`config.mk`:
```
export PLATFORM = ihp-sg13g2
export DESIGN_NAME = rr_arbiter4_16bit_flat
export DESIGN_NICKNAME = d
export VERILOG_FILES = /design/src/rtl/rr_arbiter4_16bit_pkg.sv /design/src/rtl/rr_arbiter4_16bit_if.sv /design/src/rtl/rr_arbiter4_16bit_pick.sv /design/src/rtl/rr_arbiter4_16bit.sv /design/src/flat_wrapper.sv
export SDC_FILE = /design/constraint.sdc
export NUM_CORES = 1
export LEC_CHECK = 0
export BUFFER_PORTS_ARGS = -buffer_cell sg13g2_buf_2
export CORE_ASPECT_RATIO = 0.75
export CORE_MARGIN = 20
export CORE_UTILIZATION = 40
export DETAILED_ROUTE_END_ITERATION = 10
export GPL_TIMING_DRIVEN = 0
export MAX_ROUTING_LAYER = Metal4
export PLACE_DENSITY_LB_ADDON = 0.05
export SLEW_MARGIN = 0
export SYNTH_ARGS = -nofsm -noshare
export SYNTH_HDL_FRONTEND = slang
export SYNTH_SLANG_ARGS = --single-unit
```
`constraint.sdc`:
```
create_clock -name clk -period 2.2 [get_ports clk]
set_input_delay 0.22 -clock clk [delete_from_list [all_inputs] [get_ports clk]]
set_output_delay 0.22 -clock clk [all_outputs]
set_load 0.1 [all_outputs]
```
`src/rtl/rr_arbiter4_16bit_pkg.sv`:
```
// ---------------------------------------------------------------------------
// rr_arbiter4_16bit_pkg
// Shared definitions for the four-way round-robin arbiter slice.
//   state_t      : arbiter FSM encoding (IDLE, OWN)
//   REQ_A..REQ_D : requester index constants (bit position in req/gnt)
//   DEF_WIDTH    : default data width of the shared bus
//   DEF_MAX_LOCK : default cap on consecutive locked transfers
//   onehot4()    : converts a requester index into a one-hot grant vector
// ---------------------------------------------------------------------------
package rr_arbiter4_16bit_pkg;

   typedef enum logic {
      IDLE = 1'b0,
      OWN  = 1'b1
   } state_t;

   localparam logic [1:0] REQ_A = 2'd0;
   localparam logic [1:0] REQ_B = 2'd1;
   localparam logic [1:0] REQ_C = 2'd2;
   localparam logic [1:0] REQ_D = 2'd3;

   localparam int DEF_WIDTH    = 16;
   localparam int DEF_MAX_LOCK = 8;

   // Turns a 2-bit requester index into the matching one-hot grant pattern.
   function automatic logic [3:0] onehot4(input logic [1:0] idx);
      return 4'b0001 << idx;
   endfunction

endpackage

```
`src/rtl/rr_arbiter4_16bit_if.sv`:
```
// ---------------------------------------------------------------------------
// rr_arbiter4_16bit_if
// Bundles the request side and the consumer side of the arbiter.
//   req[3:0], lock[3:0]  : per-requester request and keep-ownership flags
//   InA..InD             : requester data words
//   rdy                  : consumer accepts Out this cycle when vld=1
//   Out, vld             : registered shared output word and its valid flag
//   gnt[3:0], sel[1:0]   : one-hot grant strobe and mux select
//   busy                 : arbiter is holding a locked owner
// Modports: master = requesters/consumer side, slave = the arbiter.
// ---------------------------------------------------------------------------
interface rr_arbiter4_16bit_if #(
   parameter int WIDTH = 16
);

   logic [3:0]       req;
   logic [3:0]       lock;
   logic [WIDTH-1:0] InA;
   logic [WIDTH-1:0] InB;
   logic [WIDTH-1:0] InC;
   logic [WIDTH-1:0] InD;
   logic             rdy;
   logic [WIDTH-1:0] Out;
   logic             vld;
   logic [3:0]       gnt;
   logic [1:0]       sel;
   logic             busy;

   modport master (
      output req, lock, InA, InB, InC, InD, rdy,
      input  Out, vld, gnt, sel, busy
   );

   modport slave (
      input  req, lock, InA, InB, InC, InD, rdy,
      output Out, vld, gnt, sel, busy
   );

endinterface

```
`src/rtl/rr_arbiter4_16bit_pick.sv`:
```
// ---------------------------------------------------------------------------
// rr_pick4
// Rotate-priority encoder for four requesters.
//   req[3:0] : request vector
//   ptr[1:0] : index of the most recent winner (lowest priority next)
//   any      : at least one request is present
//   idx[1:0] : first set request scanning ptr+1, ptr+2, ... modulo 4
// ---------------------------------------------------------------------------
module rr_pick4 (
   input  logic [3:0] req,
   input  logic [1:0] ptr,
   output logic       any,
   output logic [1:0] idx
);

   // Walk the four positions starting just after the last winner; the first
   // hit wins and later hits are ignored. The 2-bit add wraps naturally.
   always_comb begin
      any = 1'b0;
      idx = ptr;
      for (int k = 1; k <= 4; k++) begin
         logic [1:0] cand;
         cand = ptr + 2'(k);
         if (!any && req[cand]) begin
            any = 1'b1;
            idx = cand;
         end
      end
   end

endmodule

```
`src/rtl/rr_arbiter4_16bit.sv`:
```
// ---------------------------------------------------------------------------
// rr_arbiter4_16bit
// Round-robin arbiter sharing one registered data bus between four
// requesters, with optional bounded locked ownership and ready/valid
// backpressure on the consumer side.
//   clk  : system clock, rising edge
//   rst  : synchronous active-high reset
//   bus  : slave modport of rr_arbiter4_16bit_if (req, lock, InA..InD, rdy
//          in; Out, vld, gnt, sel, busy out)
// Parameters: WIDTH (data width), MAX_LOCK (1..255 consecutive locked
// transfers before the lock request is ignored).
// ---------------------------------------------------------------------------
module rr_arbiter4_16bit
   import rr_arbiter4_16bit_pkg::*;
#(
   parameter int WIDTH    = DEF_WIDTH,
   parameter int MAX_LOCK = DEF_MAX_LOCK
) (
   input logic                   clk,
   input logic                   rst,
   rr_arbiter4_16bit_if.slave    bus
);

   state_t           state;
   state_t           nextState;
   logic [1:0]       ptr;
   logic [1:0]       owner;
   logic [1:0]       selQ;
   logic [1:0]       selC;
   logic [1:0]       winner;
   logic [1:0]       pickIdx;
   logic [7:0]       cnt;
   logic [WIDTH-1:0] outQ;
   logic [WIDTH-1:0] muxOut;
   logic [3:0]       gntC;
   logic             vldQ;
   logic             slot;
   logic             any;
   logic             capture;
   logic             exitOwn;

   rr_pick4 uPick (
      .req (bus.req),
      .ptr (ptr),
      .any (any),
      .idx (pickIdx)
   );

   // The output register can take a new word when it is empty or when the
   // consumer is draining the current one in this same cycle.
   assign slot = ~vldQ | bus.rdy;

   // The owner leaves OWN after this capture if it dropped its lock or if
   // this capture is the last one the cap allows.
   assign exitOwn = ~bus.lock[owner] | (cnt == 8'(MAX_LOCK - 1));

   // Grant decision and next state. Only state, ptr, req, lock, slot and rst
   // feed this block, so data inputs never reach gnt. Reset forces gnt low so
   // an ungranted requester keeps its word.
   always_comb begin
      capture   = 1'b0;
      winner    = pickIdx;
      nextState = state;
      if (!rst) begin
         case (state)
            IDLE: begin
               if (slot && any) begin
                  capture = 1'b1;
                  winner  = pickIdx;
                  if (bus.lock[pickIdx] && (MAX_LOCK > 1)) begin
                     nextState = OWN;
                  end
               end
            end
            OWN: begin
               if (!bus.req[owner]) begin
                  nextState = IDLE;
               end else if (slot) begin
                  capture = 1'b1;
                  winner  = owner;
                  if (exitOwn) begin
                     nextState = IDLE;
                  end
               end
            end
            default: nextState = IDLE;
         endcase
      end
      gntC = capture ? onehot4(winner) : 4'b0000;
      selC = capture ? winner : selQ;
   end

   // Shared 4:1 data mux steered by the live select.
   always_comb begin
      case (selC)
         REQ_A:   muxOut = bus.InA;
         REQ_B:   muxOut = bus.InB;
         REQ_C:   muxOut = bus.InC;
         default: muxOut = bus.InD;
      endcase
   end

   // State, pointer, lock counter and output register. A capture loads the
   // word and moves the pointer to the winner; a free slot with no capture
   // empties the register; a stalled slot holds everything. Re-capture by a
   // locked owner leaves ptr at the owner, so others get priority on exit.
   always_ff @(posedge clk) begin
      if (rst) begin
         state <= IDLE;
         ptr   <= REQ_D;
         owner <= REQ_A;
         cnt   <= 8'd0;
         selQ  <= REQ_A;
         outQ  <= '0;
         vldQ  <= 1'b0;
      end else begin
         state <= nextState;
         selQ  <= selC;
         if (capture) begin
            outQ <= muxOut;
            vldQ <= 1'b1;
            ptr  <= winner;
         end else if (slot) begin
            vldQ <= 1'b0;
         end
         if (state == IDLE && nextState == OWN) begin
            owner <= winner;
            cnt   <= 8'd1;
         end else if (state == OWN) begin
            if (nextState == IDLE) begin
               cnt <= 8'd0;
            end else if (capture) begin
               cnt <= cnt + 8'd1;
            end
         end
      end
   end

   assign bus.Out  = outQ;
   assign bus.vld  = vldQ;
   assign bus.gnt  = gntC;
   assign bus.sel  = selC;
   assign bus.busy = (state == OWN);

endmodule

```
`src/flat_wrapper.sv`:
```
// flat-port wrapper written by rule: the top's interface ports become plain ports
module rr_arbiter4_16bit_flat import rr_arbiter4_16bit_pkg::*;
#(
   parameter int WIDTH    = DEF_WIDTH,
   parameter int MAX_LOCK = DEF_MAX_LOCK
)
  (clk, rst, bus_req, bus_lock, bus_InA, bus_InB, bus_InC, bus_InD, bus_rdy, bus_Out, bus_vld, bus_gnt, bus_sel, bus_busy);
  rr_arbiter4_16bit_if #(.WIDTH(WIDTH)) bus_i ();
  input logic clk;
  input logic rst;
  input wire logic [$bits(bus_i.req)-1:0] bus_req;
  input wire logic [$bits(bus_i.lock)-1:0] bus_lock;
  input wire logic [$bits(bus_i.InA)-1:0] bus_InA;
  input wire logic [$bits(bus_i.InB)-1:0] bus_InB;
  input wire logic [$bits(bus_i.InC)-1:0] bus_InC;
  input wire logic [$bits(bus_i.InD)-1:0] bus_InD;
  input wire logic [$bits(bus_i.rdy)-1:0] bus_rdy;
  output wire logic [$bits(bus_i.Out)-1:0] bus_Out;
  output wire logic [$bits(bus_i.vld)-1:0] bus_vld;
  output wire logic [$bits(bus_i.gnt)-1:0] bus_gnt;
  output wire logic [$bits(bus_i.sel)-1:0] bus_sel;
  output wire logic [$bits(bus_i.busy)-1:0] bus_busy;
  assign bus_i.req = bus_req;
  assign bus_i.lock = bus_lock;
  assign bus_i.InA = bus_InA;
  assign bus_i.InB = bus_InB;
  assign bus_i.InC = bus_InC;
  assign bus_i.InD = bus_InD;
  assign bus_i.rdy = bus_rdy;
  assign bus_Out = bus_i.Out;
  assign bus_vld = bus_i.vld;
  assign bus_gnt = bus_i.gnt;
  assign bus_sel = bus_i.sel;
  assign bus_busy = bus_i.busy;
  rr_arbiter4_16bit #(.WIDTH(WIDTH), .MAX_LOCK(MAX_LOCK)) u_core (.clk(clk), .rst(rst), .bus(bus_i));
endmodule
```
`ihp-sg13g2_excerpts/config.mk`:
```
# Excerpt of ihp-sg13g2/config.mk
# The design's config.mk overrides what is set with ?=.
export DONT_USE_CELLS += \
sg13g2_lgcp_1 \
sg13g2_sighold \
sg13g2_slgcp_1 \
sg13g2_dfrbp_2
export IO_PLACER_V ?= Metal2
export IO_PLACER_H ?= Metal3
export MIN_ROUTING_LAYER    ?= Metal2
export MAX_ROUTING_LAYER    ?= Metal5
```
`ihp-sg13g2_excerpts/tech.lef`:
```
# Excerpt of ihp-sg13g2/lef/sg13g2_tech.lef
LAYER Metal1
  TYPE ROUTING ;
  DIRECTION HORIZONTAL ;
  PITCH 0.42 ;
  WIDTH 0.16 ;
END Metal1
LAYER Metal2
  TYPE ROUTING ;
  DIRECTION VERTICAL ;
  PITCH 0.48 ;
  WIDTH 0.20 ;
END Metal2
LAYER Metal3
  TYPE ROUTING ;
  DIRECTION HORIZONTAL ;
  PITCH 0.42 ;
  WIDTH 0.20 ;
END Metal3
LAYER Metal4
  TYPE ROUTING ;
  DIRECTION VERTICAL ;
  PITCH 0.48 ;
  WIDTH 0.20 ;
END Metal4
LAYER Metal5
  TYPE ROUTING ;
  DIRECTION HORIZONTAL ;
  PITCH 0.42 ;
  WIDTH 0.20 ;
END Metal5
# Excerpt of ihp-sg13g2/lef/sg13g2_stdcell.lef
SITE CoreSite
  CLASS CORE ;
  SIZE 0.48 BY 3.78 ;
END CoreSite
```
`ihp-sg13g2_excerpts/setRC.tcl`:
```
# Excerpt of ihp-sg13g2/setRC.tcl
# kohm/um and pF/um, for estimates until the routed wires are extracted.
set_layer_rc -layer Metal2 -resistance 2.53519E-03 -capacitance 1.69121E-04
set_layer_rc -layer Metal3 -resistance 1.54329E-03 -capacitance 1.82832E-04
set_layer_rc -layer Metal4 -resistance 6.31424E-04 -capacitance 1.66454E-04
set_layer_rc -layer Metal5 -resistance 6.84051E-04 -capacitance 8.57431E-05
set_wire_rc -signal -resistance 2.07259E-03 -capacitance 1.73072E-04
set_wire_rc -clock -resistance 2.48603E-03 -capacitance 1.44812E-04
```
`ihp-sg13g2_excerpts/cells.lib`:
```
/* Excerpt of the cell library that the flow read, with its values unchanged. It holds, for a
   selection of cell families, the type with the most instances after synthesis of the first run.
   Some cells of the worst setup path after layout of the first run are included. Some of that
   path's arcs have their delay table, in full. Where several tables fit an arc's edges, the slowest
   sets its delay; tables that set no delay on this path are left out. Other cells, attributes and
   tables are omitted. */
/* ihp-sg13g2/lib/sg13g2_stdcell_typ_1p20V_25C.lib */
library (sg13g2_stdcell_typ_1p20V_25C) {
  delay_model : table_lookup;
  capacitive_load_unit (1,pf);
  leakage_power_unit : "1pW";
  time_unit : "1ns";
  voltage_unit : "1V";
  nom_temperature : 25;
  nom_voltage : 1.2;
  operating_conditions (sg13g2_stdcell_typ_1p20V_25C) {
    process : 1;
    temperature : 25;
    voltage : 1.2;
  }
  lu_table_template (TIMING_DELAY_7x7ds1) {
    variable_1 : input_net_transition;
    variable_2 : total_output_net_capacitance;
  }
  cell (sg13g2_a21oi_1) {
    area : 9.072;
    cell_leakage_power : 114.477;
    pin (Y) {
      direction : "output";
      function : "!((A1*A2)+B1)";
      max_capacitance : 0.3;
    }
    pin (A1) {
      direction : "input";
      capacitance : 0.00301392;
      rise_capacitance : 0.00298592;
      fall_capacitance : 0.00304192;
    }
    pin (A2) {
      direction : "input";
      capacitance : 0.00304949;
      rise_capacitance : 0.00309582;
      fall_capacitance : 0.00300316;
    }
    pin (B1) {
      direction : "input";
      capacitance : 0.00287829;
      rise_capacitance : 0.0029488;
      fall_capacitance : 0.00280779;
    }
  }
  cell (sg13g2_and2_1) {
    area : 9.072;
    pin (X) {
      direction : "output";
      function : "(A*B)";
      max_capacitance : 0.3;
      timing () {
        related_pin : "B";
        timing_sense : positive_unate;
        timing_type : combinational;
        cell_rise (TIMING_DELAY_7x7ds1) {
          index_1 ("0.0186, 0.0966, 0.174, 0.3294, 0.6408, 1.263, 2.5074");
          index_2 ("0.001, 0.0234, 0.039, 0.0648, 0.108, 0.18, 0.3");
          values ( \
            "0.0708644, 0.139707, 0.183297, 0.254913, 0.374553, 0.573992, 0.906072", \
            "0.101782, 0.171414, 0.21506, 0.286705, 0.406499, 0.60576, 0.938076", \
            "0.12286, 0.19369, 0.237393, 0.309169, 0.428788, 0.628273, 0.960245", \
            "0.153264, 0.226618, 0.270243, 0.341977, 0.461873, 0.661303, 0.993491", \
            "0.194895, 0.275986, 0.319144, 0.390797, 0.510158, 0.709518, 1.04161", \
            "0.249501, 0.343695, 0.388548, 0.460117, 0.57928, 0.778562, 1.11102", \
            "0.321032, 0.436225, 0.485923, 0.559083, 0.679413, 0.879465, 1.2122" \
          );
        }
      }
    }
    pin (A) {
      direction : "input";
      capacitance : 0.00254256;
      rise_capacitance : 0.00254437;
      fall_capacitance : 0.00254074;
    }
    pin (B) {
      direction : "input";
      capacitance : 0.00253612;
      rise_capacitance : 0.0025895;
      fall_capacitance : 0.00248274;
    }
  }
  cell (sg13g2_and3_1) {
    area : 12.7008;
    cell_leakage_power : 146.662;
    pin (X) {
      direction : "output";
      function : "(A*B*C)";
      max_capacitance : 0.3;
    }
    pin (A) {
      direction : "input";
      capacitance : 0.00253572;
      rise_capacitance : 0.0025286;
      fall_capacitance : 0.00254283;
    }
    pin (B) {
      direction : "input";
      capacitance : 0.00251441;
      rise_capacitance : 0.00255653;
      fall_capacitance : 0.00247229;
    }
    pin (C) {
      direction : "input";
      capacitance : 0.00252248;
      rise_capacitance : 0.00257661;
      fall_capacitance : 0.00246835;
    }
  }
  cell (sg13g2_buf_2) {
    area : 9.072;
    pin (X) {
      direction : "output";
      function : "A";
      max_capacitance : 0.6;
      timing () {
        related_pin : "A";
        timing_sense : positive_unate;
        timing_type : combinational;
        cell_rise (TIMING_DELAY_7x7ds1) {
          index_1 ("0.0186, 0.0966, 0.174, 0.3294, 0.6408, 1.263, 2.5074");
          index_2 ("0.001, 0.0468, 0.078, 0.1296, 0.216, 0.36, 0.6");
          values ( \
            "0.0560683, 0.126202, 0.169967, 0.241918, 0.362315, 0.562233, 0.895548", \
            "0.0935084, 0.164723, 0.20844, 0.280341, 0.400506, 0.601202, 0.934418", \
            "0.117733, 0.190429, 0.234213, 0.306203, 0.42641, 0.626761, 0.960431", \
            "0.152792, 0.229717, 0.272788, 0.344359, 0.46425, 0.664215, 0.997503", \
            "0.200937, 0.287749, 0.330368, 0.401223, 0.520785, 0.719891, 1.05289", \
            "0.26609, 0.368462, 0.411913, 0.48229, 0.601108, 0.800279, 1.13212", \
            "0.354724, 0.48041, 0.528316, 0.600564, 0.719995, 0.917843, 1.24889" \
          );
        }
      }
    }
    pin (A) {
      direction : "input";
      capacitance : 0.00261926;
      rise_capacitance : 0.002663;
      fall_capacitance : 0.00257552;
    }
  }
  cell (sg13g2_dfrbpq_1) {
    area : 48.9888;
    cell_leakage_power : 510.516;
    pin (Q) {
      direction : "output";
      function : "IQ";
      max_capacitance : 0.3;
    }
    pin (CLK) {
      direction : "input";
      capacitance : 0.00276968;
      rise_capacitance : 0.00296935;
      fall_capacitance : 0.00253673;
    }
    pin (D) {
      direction : "input";
      capacitance : 0.00141962;
      rise_capacitance : 0.00140953;
      fall_capacitance : 0.00142972;
    }
    pin (RESET_B) {
      direction : "input";
      capacitance : 0.00508666;
      rise_capacitance : 0.00509659;
      fall_capacitance : 0.00507838;
    }
    ff (IQ,IQN) {
      clear : "RESET_B'";
      clocked_on : "CLK";
      next_state : "D";
    }
  }
  cell (sg13g2_mux4_1) {
    area : 38.1024;
    pin (X) {
      direction : "output";
      function : "(A0*(!S0*!S1))+(A1*(S0*!S1))+(A2*(!S0*S1))+(A3*(S0*S1))";
      max_capacitance : 0.3;
      timing () {
        related_pin : "S0";
        timing_sense : negative_unate;
        timing_type : combinational;
        when : "(A2 * !A3 * S1)";
        cell_rise (TIMING_DELAY_7x7ds1) {
          index_1 ("0.0186, 0.0966, 0.174, 0.3294, 0.6408, 1.263, 2.5074");
          index_2 ("0.001, 0.0234, 0.039, 0.0648, 0.108, 0.18, 0.3");
          values ( \
            "0.175779, 0.256402, 0.301511, 0.373926, 0.494211, 0.694209, 1.02728", \
            "0.21308, 0.294029, 0.338883, 0.411314, 0.532334, 0.731548, 1.06431", \
            "0.238237, 0.318773, 0.363891, 0.436381, 0.556708, 0.756573, 1.09035", \
            "0.275811, 0.356416, 0.401294, 0.473722, 0.594029, 0.793962, 1.12679", \
            "0.329027, 0.40965, 0.454814, 0.527097, 0.647316, 0.847113, 1.1798", \
            "0.400326, 0.482234, 0.526959, 0.59931, 0.719753, 0.919616, 1.25221", \
            "0.490342, 0.573973, 0.618512, 0.691125, 0.811876, 1.01172, 1.34459" \
          );
        }
      }
    }
    pin (A0) {
      direction : "input";
      capacitance : 0.0027824;
      rise_capacitance : 0.00282588;
      fall_capacitance : 0.00273892;
    }
    pin (A1) {
      direction : "input";
      capacitance : 0.00275974;
      rise_capacitance : 0.00280055;
      fall_capacitance : 0.00271894;
    }
    pin (A2) {
      direction : "input";
      capacitance : 0.00278105;
      rise_capacitance : 0.0028228;
      fall_capacitance : 0.0027393;
    }
    pin (A3) {
      direction : "input";
      capacitance : 0.00284281;
      rise_capacitance : 0.00288339;
      fall_capacitance : 0.00280222;
    }
    pin (S0) {
      direction : "input";
      capacitance : 0.00824878;
      rise_capacitance : 0.00983066;
      fall_capacitance : 0.0066669;
    }
    pin (S1) {
      direction : "input";
      capacitance : 0.00501805;
      rise_capacitance : 0.0050733;
      fall_capacitance : 0.0049628;
    }
  }
  cell (sg13g2_nand2_1) {
    area : 7.2576;
    cell_leakage_power : 81.2456;
    pin (Y) {
      direction : "output";
      function : "!(A*B)";
      max_capacitance : 0.3;
    }
    pin (A) {
      direction : "input";
      capacitance : 0.00288593;
      rise_capacitance : 0.00292764;
      fall_capacitance : 0.00284422;
    }
    pin (B) {
      direction : "input";
      capacitance : 0.00297812;
      rise_capacitance : 0.00309603;
      fall_capacitance : 0.0028602;
    }
  }
  cell (sg13g2_o21ai_1) {
    area : 9.072;
    cell_leakage_power : 126.64;
    pin (Y) {
      direction : "output";
      function : "!((A1+A2)*B1)";
      max_capacitance : 0.3;
    }
    pin (A1) {
      direction : "input";
      capacitance : 0.00337155;
      rise_capacitance : 0.00346418;
      fall_capacitance : 0.00327892;
    }
    pin (A2) {
      direction : "input";
      capacitance : 0.0033406;
      rise_capacitance : 0.00352754;
      fall_capacitance : 0.00315366;
    }
    pin (B1) {
      direction : "input";
      capacitance : 0.00320963;
      rise_capacitance : 0.00329962;
      fall_capacitance : 0.00311964;
    }
  }
}
```
======== The excerpt's cells in the synthesized netlist of the first run ========
cells by type
  cell type                      number  area (µm²)
  o21ai_1                        45      408.2
  a21oi_1                        41      372.0
  dfrbpq_1                       32      1567.6
  nand2_1                        22      159.7
  and3_1                         20      254.0
  and2_1                         9       81.6
  mux4_1                         2       76.2
  buf_2                          2       18.1
  types not in the excerpt (22)  166     1710.9
  total                          339     4648.4

======== Worst setup path after layout of the first run, arc by arc ========
With extracted wires. A load is pins plus wire; the timer also models wire resistance, so a delay can differ from the table's value at that load.
start of the path
  path type ............................... register -> output
  clock arrival at the launching flip-flop .. 0.2293 ns
arcs
  cell type  timing arc  edge in and out  input wire delay (ns)  slew at the input (ns)  fanout  output load (pF)  cell delay (ns)  arrival at the output (ns)
  dfrbpq_1   CLK -> Q    rise -> fall     0.0000                 0.0440                  1       0.0088            0.1855           0.4148
  buf_8      A -> X      fall -> fall     0.0000                 0.0358                  6       0.0383            0.0841           0.4990
  mux4_1     S0 -> X     fall -> rise     0.0007                 0.0294                  6       0.0262            0.2694           0.7691
  mux2_2     A1 -> X     rise -> rise     0.0002                 0.1205                  8       0.0375            0.1962           0.9655
  and2_1     B -> X      rise -> rise     0.0006                 0.0960                  1       0.0026            0.1066           1.0728
  buf_1      A -> X      rise -> rise     0.0000                 0.0300                  3       0.0211            0.1134           1.1862
  buf_4      A -> X      rise -> rise     0.0002                 0.0933                  8       0.0490            0.1503           1.3367
  buf_1      A -> X      rise -> rise     0.0004                 0.0650                  3       0.0140            0.1076           1.4446
  buf_2      A -> X      rise -> rise     0.0001                 0.0655                  8       0.0455            0.1466           1.5913
  and2_1     A -> X      rise -> rise     0.0008                 0.1017                  1       0.0055            0.1139           1.7060
  buf_4      A -> X      rise -> rise     0.0000                 0.0393                  1       0.1046            0.1647           1.8707
end of the path
  arrival time ............................ 1.8723 ns
  data required time ...................... 1.9800 ns
  path slack .............................. 0.1077 ns

==> impl_metrics.toml, run 1 <==
[finish]
final_common_cell = "buf_2"
layout_common_cells = "buf_2, o21ai_1, buf_1"
antenna_cells = 0
area_delta_synth_final_pct = 32.4
drive_gt1_frac = 0.239
nNetsFinal = 584
fin_util = 0.570
fin_cells = 507

[logic_synthesis]
netlist.area_leader.share = 0.337
synthTopCellsByArea = "dfrbpq_1, o21ai_1, a21oi_1, a221oi_1, and3_1"
ys_ff_latch = 32
synthCells = 339
synth_largest_area_cell = "dfrbpq_1"
synthFlopType = "dfrbpq_1"
yosysUniqueCellTypes = 30
ys_seq_area_frac = 0.337
synth_warnings = 1
syn_area_per_cell_um2 = 13.7
synthesis.area_um2 = 4650

[sta]
period_share = 0.951
drv_fanout = 0
fin_skew_ns = 0.00801
setup_violations = 0
rsz0062_at_grt = "false"
worstMarginPinSlew_ns = 0.456
layout_setup_ws_ns = 0.108
hold_viol = 0
fmax_ghz = 0.478
relSlewSlack = 0.818
slew_viol_final = 0
setup_tns_ns = 0
fin_crit_ns = 2.09

[power]
p_clk_frac = 0.156
seqPwrFrac = 0.469
swShare = 0.353
p_comb_frac = 0.374
peakVddDrop_uv = 4860
p_switching_w = 0.000676
p_per_area_nw_per_um2 = 311
p_int_w = 0.00124
p_leak_nw = 313

[placement]
placed_cells = 492
place_hpwl_mm = 11.8
port_buffers = 98
gp_congestion = 0.660
post-place-ws_ns = 0.0192

[grt]
grt.busiest_layer = "Metal2"
grt.metal3_usage = 0.158
metal4_usage = 0
grt_max_degree = 9
grt_use_metal2 = 0.191
antenna_found_initial = 0
grt_overflow = 0
grt_usage = 0.120
grt_pass1_wl_mm = 21.4
first_global_vias = 3239

[floorplan]
die_y_um = 133
ios = 99
nWellTaps = 0
dieArea_um2 = 21900
die_w_um = 164
rows = 23
start_util = 0.430
core_um2 = 10800

[min_path]
hold_class = "primary input to flop"

[clock_network]
clock_path_buffers = 2
cts_tree = "done"
insertion_delay_ns = 0.23
cts_made_buffers = 9
clock-sinks = 32
cts_root_buf = "buf_4"
ctsHoldBuffers = 0
h-tree-depth = 3
clkTransAtPathRegs_ns = 0.04

[drt]
metal4_length_um = 503
drc = 0
via_per_inst = 6.35
drt_wl_total_mm = 14.4
wl_per_cell_um = 28.3
route.vias.total = 3218
first_pass_iters = 4
dr_wl_metal3_mm = 7.08
metal2Wirelength_mm = 6.78
final_antenna_net_count = 0
initialDrtViolationCount = 230

[critical_path]
crit_type = "flop to output pin"
crit_fanout = 8
crit_path_end_kind = "output pin"
cp.arrival_ns = 1.87
startpoint_type = "flop"
required_ns = 1.98

[flow_run]
max-cap-violations = 0

[outcome]
status = "finished, final reports clean"
[registers in the layout, indices dropped and copies added (netlist names)]
signal / count
u_core.bus.Out: 16
u_core.cnt: 8
u_core.owner: 2
u_core.ptr: 2
u_core.selQ: 2
u_core.bus.busy: 1
u_core.bus.vld: 1
[critical path, stage by stage (launching register included)]
cell	delay (ns)
dfrbpq_1	0.19
buf_8	0.08
mux4_1	0.27
mux2_2	0.20
and2_1	0.11
buf_1	0.11
buf_4	0.15
buf_1	0.11
buf_2	0.15
and2_1	0.11
buf_4	0.16
[power by group through the flow]
stage	clock network (W)	logic, W	registers (W)
floorplan	0	0.000311	0.00107
global placement	0	0.000662	0.000905
detailed placement	0	0.000691	0.000906
CTS	0.000307	0.000698	0.000897
global route	0.000330	0.000764	0.000902
finish	0.000299	0.000716	0.000898
[worst paths after layout]
check                                         from  depth (start not counted)  slack (ns)                 end
worst max-delay path               u_core.owner[0]                         10        0.11          bus_gnt[2]
worst min-delay path                   bus_InD[11]                          3        0.20  u_core.bus.Out[11]
worst max register to register     u_core.owner[0]                         10        0.29   u_core.bus.Out[9]
worst min register to register  u_core.bus.Out[11]                          2        0.31  u_core.bus.Out[11]
[per-stage QoR]
step	total power [W]	cell area (µm²)	hold WS, ns
final	0.00191	6160	0.196
after global placement	0.00157	5760	0.298
after floorplan	0.00138	4870	0.283
after detailed placement	0.00160	5940	0.302
after CTS	0.00190	6090	0.188
after global routing	0.00200	6160	0.179
[cell families after synthesis]
group	Yosys count	synth area share
compound gates	123	0.275
buf+inv	34	0.0523
flops	32	0.337
mux	3	0.0203
other cells	1	0.00156
simple gates	146	0.314
[Yosys cell counts (13+ instances only)]
cell type	instances
a21o_1	16
a21oi_1	41
a221oi_1	18
and3_1	20
buf_1	18
dfrbpq_1	32
inv_1	13
nand2_1	22
nand3_1	18
nand4_1	13
nor3_1	15
o21ai_1	45
[area by class of cell]
cell class / instances / area, µm²
fill: 644 / 4650
multi-input combinational: 272 / 2840
sequential: 32 / 1570
timing repair buffer: 129 / 1150
tie: 32 / 232
buffer: 20 / 165
clock buffer: 9 / 131
inverter: 13 / 70.8
[timing repair]
item | 4_1_cts | 5_1_grt
setup endpoints to repair | 5 | 6
pin swaps | 0 | 2
gates resized for setup | 8 | 5
setup buffers | 0 | 7
[per-layer routing]
metal	vias to the layer above	part of all wire
Metal2	1481	0.47
Metal1	1614	-
Metal3	123	0.49
Metal4	0	0.035
Metal5	-	0
Note: power is estimated with default switching activity, not from simulation.
==> run 2, diff against run 1 <==
- RECOVER_POWER: default -> 50
==> run 2 against run 1 <==
Net effect: die area stayed put; routed wire length is 0.32% lower; total power is 0.58% lower; clock skew is 0.00064 ns lower; sequential power hardly changed; critical path depth stayed put; fmax hardly changed; clock power hardly changed; largest power group unchanged; highest routed layer unchanged.
==> impl_metrics.toml, run 2 (synthesis gave the netlist of run 1 again) <==
[outcome]
status = "finished, final reports clean"

[critical_path]
reg2reg_depth = 10
crit_family = "buffers and inverters"
crit_path_end_kind = "output pin"
crit_fanout = 8
cp.arrival_ns = 1.87
startpoint_type = "flop"
required_ns = 1.98
crit_cells = 10
r2r_slack_ns = 0.29
crit_buf_inv = 5
crit_type = "flop to output pin"
crit_chain = "buf_8 > mux4_1 > and3_2 > nor4_2 > buf_4 > a21o_1 > buf_2 > buf_2 > and2_1 > buf_4"
max_stage_delay_ns = 0.29
cp_slowest_cell = "mux4_1"

[grt]
grt_pass1_wl_mm = 21.4
first_global_vias = 3239
grt_max_degree = 9
grt_usage = 0.120
antenna_found_initial = 0
grt_overflow = 0

[sta]
setup_tns_ns = 0
fmax_ghz = 0.478
rsz0062_at_grt = "false"
fin_skew_ns = 0.00737
period_share = 0.950
hold_viol = 0
fin_crit_ns = 2.09
relSlewSlack = 0.827
worstMarginPinSlew_ns = 0.435
setup_violations = 0
drv_fanout = 0
slew_viol_final = 0

[drt]
first_pass_iters = 4
metal4_length_um = 481
drt_wl_total_mm = 14.3
dr_wl_metal3_mm = 7.06
wl_per_cell_um = 28.2
drc = 0
route.vias.total = 3215
final_antenna_net_count = 0
initialDrtViolationCount = 221
metal2Wirelength_mm = 6.78
via_per_inst = 6.34

[finish]
fin_util = 0.567
final_common_cell = "buf_2"
largest_reg_flops = 16
multi_input_area_um2 = 2840
nNetsFinal = 584
fillers = 647
drive_gt1_frac = 0.203
seqCellArea_um2 = 1570
antenna_cells = 0
area_delta_synth_final_pct = 31.7
layout_common_cells = "buf_2, buf_1, o21ai_1"

[power]
peakVddDrop_uv = 4900
p_per_area_nw_per_um2 = 311
p_leak_nw = 314

[clock_network]
h-tree-depth = 3
clock-sinks = 32
cts_made_buffers = 9
ctsHoldBuffers = 0
clkTransAtPathRegs_ns = 0.04
clock_path_buffers = 2
cts_tree = "done"
cts_root_buf = "buf_4"
insertion_delay_ns = 0.23

[floorplan]
die_w_um = 164
core_um2 = 10800
die_y_um = 133
dieArea_um2 = 21900
ios = 99
nWellTaps = 0
rows = 23
start_util = 0.430

[placement]
port_buffers = 98
place_hpwl_mm = 11.8
gp_congestion = 0.660

[min_path]
holdPathStages = 3
hold_class = "primary input to flop"

[flow_run]
max-cap-violations = 0
[run 2: repair_timing]
item	CTS	global route
resized for setup	8	5
endpoints found under the setup margin	5	6
pin swaps	0	2
setup buffers	0	7
[run 2: final cells by class]
class                      instances  area share
clock buffer                       9      0.0213
inverter                          13      0.0116
timing repair buffer             129       0.183
sequential                        32       0.256
multi-input combinational        272       0.464
buffer                            20      0.0270
tie                               32      0.0379
[run 2: layer usage]
| metal | vias up | part of all wire | global-route usage |
|---|---|---|---|
| Metal1 | 1614 | - | - |
| Metal2 | 1498 | 0.47 | 0.191 |
| Metal3 | 103 | 0.49 | 0.158 |
| Metal4 | 0 | 0.034 | 0 |
| Metal5 | - | 0 | - |
[run 2: final timing paths]
check	startpoint	end
max	u_core.owner[0]	bus_gnt[0]
min	bus_InD[11]	u_core.bus.Out[11]
max reg2reg	u_core.owner[0]	u_core.bus.Out[9]
min reg2reg	u_core.bus.Out[11]	u_core.bus.Out[11]
[run 2: through the flow]
stage          instances  instance area [µm²]  hold slack [ns]  power (W)  setup WS [ns]
6_report             507                 6120            0.196    0.00190          0.110
5_1_grt              507                 6120            0.179    0.00198        0.00227
4_1_cts              501                 6090            0.188    0.00190         0.0183
3_5_place_dp         492                 5940            0.302    0.00160         0.0192
3_3_place_gp         468                 5760            0.298    0.00157          0.166
2_1_floorplan        370                 4870            0.283    0.00138         0.0506
[run 2: power by group]
group          switching [W]  internal, W
registers          0.0000301     0.000867
logic               0.000495     0.000209
clock network       0.000151     0.000150
total               0.000676      0.00123
[run 2: worst min-delay path, stage by stage]
cell and delay, ns:
buf_2 0.06, a21oi_1 0.06, a22oi_1 0.05
==> run 3, diff against run 2 <==
- PLACE_DENSITY_LB_ADDON: 0.05 -> 0.3
==> run 3 against run 2 <==
Net effect: first-iteration DRC count fell by 15%; hold slack improved by 0.0025 ns; via count fell by 0.40%; count of clock-buffer cells in the layout did not move; combinational power barely moved; sequential share of layout area rose by 0.053 points; routed wire length barely moved; non-clock buffer count fell by 2; largest power group unchanged; critical endpoint unchanged; total power fell by 0.11%; clock power barely moved; die area did not move.
==> impl_metrics.toml, run 3 (synthesis gave the netlist of run 1 again) <==
[critical_path]
crit_fanout = 8
crit_type = "flop to output pin"
reg2reg_depth = 10
startpoint_type = "flop"
required_ns = 1.98
crit_path_end_kind = "output pin"
r2r_slack_ns = 0.36
r2r_end = "u_core.bus.Out[9]"
rr_startpoint = "u_core.owner[0]"
cp.arrival_ns = 1.87

[finish]
fin_cells = 505
antenna_cells = 0
layout_common_cells = "buf_2, buf_1, o21ai_1"
final_common_cell = "buf_2"
largest_reg_flops = 16
drive_gt1_frac = 0.206
nNetsFinal = 582
area_delta_synth_final_pct = 31.5
design_area_um2 = 6110

[clock_network]
insertion_delay_ns = 0.23
cts_made_buffers = 9
cts_root_buf = "buf_4"
h-tree-depth = 3
ctsHoldBuffers = 0
clock-sinks = 32
clkTransAtPathRegs_ns = 0.04
cts_tree = "done"
clock_path_buffers = 2

[sta]
fin_skew_ns = 0.00670
fmax_ghz = 0.479
relSlewSlack = 0.827
worstMarginPinSlew_ns = 0.434
slew_viol_final = 0
hold_viol = 0
drv_fanout = 0
rsz0062_at_grt = "false"
setup_tns_ns = 0
fin_crit_ns = 2.09
setup_violations = 0
hold_ws_ns = 0.198
layout_setup_ws_ns = 0.114
period_share = 0.948

[min_path]
holdPathStages = 3
hold_end = "u_core.bus.Out[7]"
hold_class = "primary input to flop"
min-delay-start = "bus_InD[7]"

[placement]
gp_congestion = 0.720
place_area_um2 = 5940
place_hpwl_mm = 11.7
port_buffers = 98
placed_cells = 492
post-place-ws_ns = 0.0344

[grt]
grt_max_degree = 9
grt_pass1_wl_mm = 21.7
first_global_vias = 3293
grt_usage = 0.122
grt_overflow = 0
antenna_found_initial = 0

[floorplan]
dieArea_um2 = 21900
die_w_um = 164
start_util = 0.430
ios = 99
nWellTaps = 0
rows = 23
core_um2 = 10800
die_y_um = 133

[drt]
top_layer_used = "Metal4"
dr_wl_metal3_mm = 7.22
initialDrtViolationCount = 187
metal4_length_um = 699
via_per_inst = 6.34
drc = 0
wl_per_cell_um = 28.4
final_antenna_net_count = 0
metal2Wirelength_mm = 6.41
first_pass_iters = 4
drt_wl_total_mm = 14.3
route.vias.total = 3202

[power]
peakVddDrop_uv = 7410
p_per_area_nw_per_um2 = 311
p_leak_nw = 315

[outcome]
status = "finished, final reports clean"

[flow_run]
max-cap-violations = 0
run 3: changes by cell type in the layout (fill, tap and decap cells not counted), sizes merged:
cell / before / now
buf: 158 / 156
run 3: power by group:
| part | switching, W | internal [W] |
|---|---|---|
| Combinational | 0.000497 | 0.000208 |
| Clock | 0.000149 | 0.000149 |
| Sequential | 0.0000298 | 0.000867 |
| Total | 0.000675 | 0.00122 |
run 3: final cells by class:
class	count	area, µm²
Fill cell	654	4700
Multi-Input combinational cell	272	2840
Sequential cell	32	1570
Timing Repair Buffer	127	1100
Tie cell	32	232
Buffer	20	165
Clock buffer	9	131
Inverter	13	70.8
run 3: repair_timing:
action / CTS / global route
pin swaps: 0 / 2
cloned: 0 / 0
setup buffers: 0 / 5
setup endpoints to repair: 6 / 6
resized for setup: 7 / 7
run 3: worst max-delay path: stages (launching register included):
cell and delay (ns):
dfrbpq_1 0.19, buf_8 0.09, mux4_1 0.29, and3_2 0.16, nor4_2 0.15, buf_4 0.18, a21o_1 0.11, buf_2 0.08
buf_2 0.12, and2_1 0.11, buf_4 0.16
run 3: metrics by stage:
stage | util | power, W
after global routing | 0.565 | 0.00198
after global placement | 0.533 | 0.00156
after detailed placement | 0.549 | 0.00160
after CTS | 0.564 | 0.00190
final | 0.565 | 0.00190
after floorplan | - | 0.00138
run 3: worst max path at each step:
stage	endpoint	slack, ns	depth (start not counted)	from
floorplan	u_core.selQ[1]	0.05	6	u_core.bus.busy
global placement	bus_gnt[2]	0.21	9	bus_req[3]
detailed placement	bus_gnt[0]	0.03	11	bus_req[3]
CTS	bus_gnt[0]	0.002	11	u_core.ptr[1]
global route	bus_gnt[0]	0.002	10	u_core.owner[0]
finish	bus_gnt[0]	0.11	10	u_core.owner[0]
run 3: layer usage:
metal | GRT usage | up-vias
Metal1 | - | 1610
Metal2 | 0.194 | 1474
Metal3 | 0.162 | 118
Metal4 | 0 | 0
Metal5 | - | -
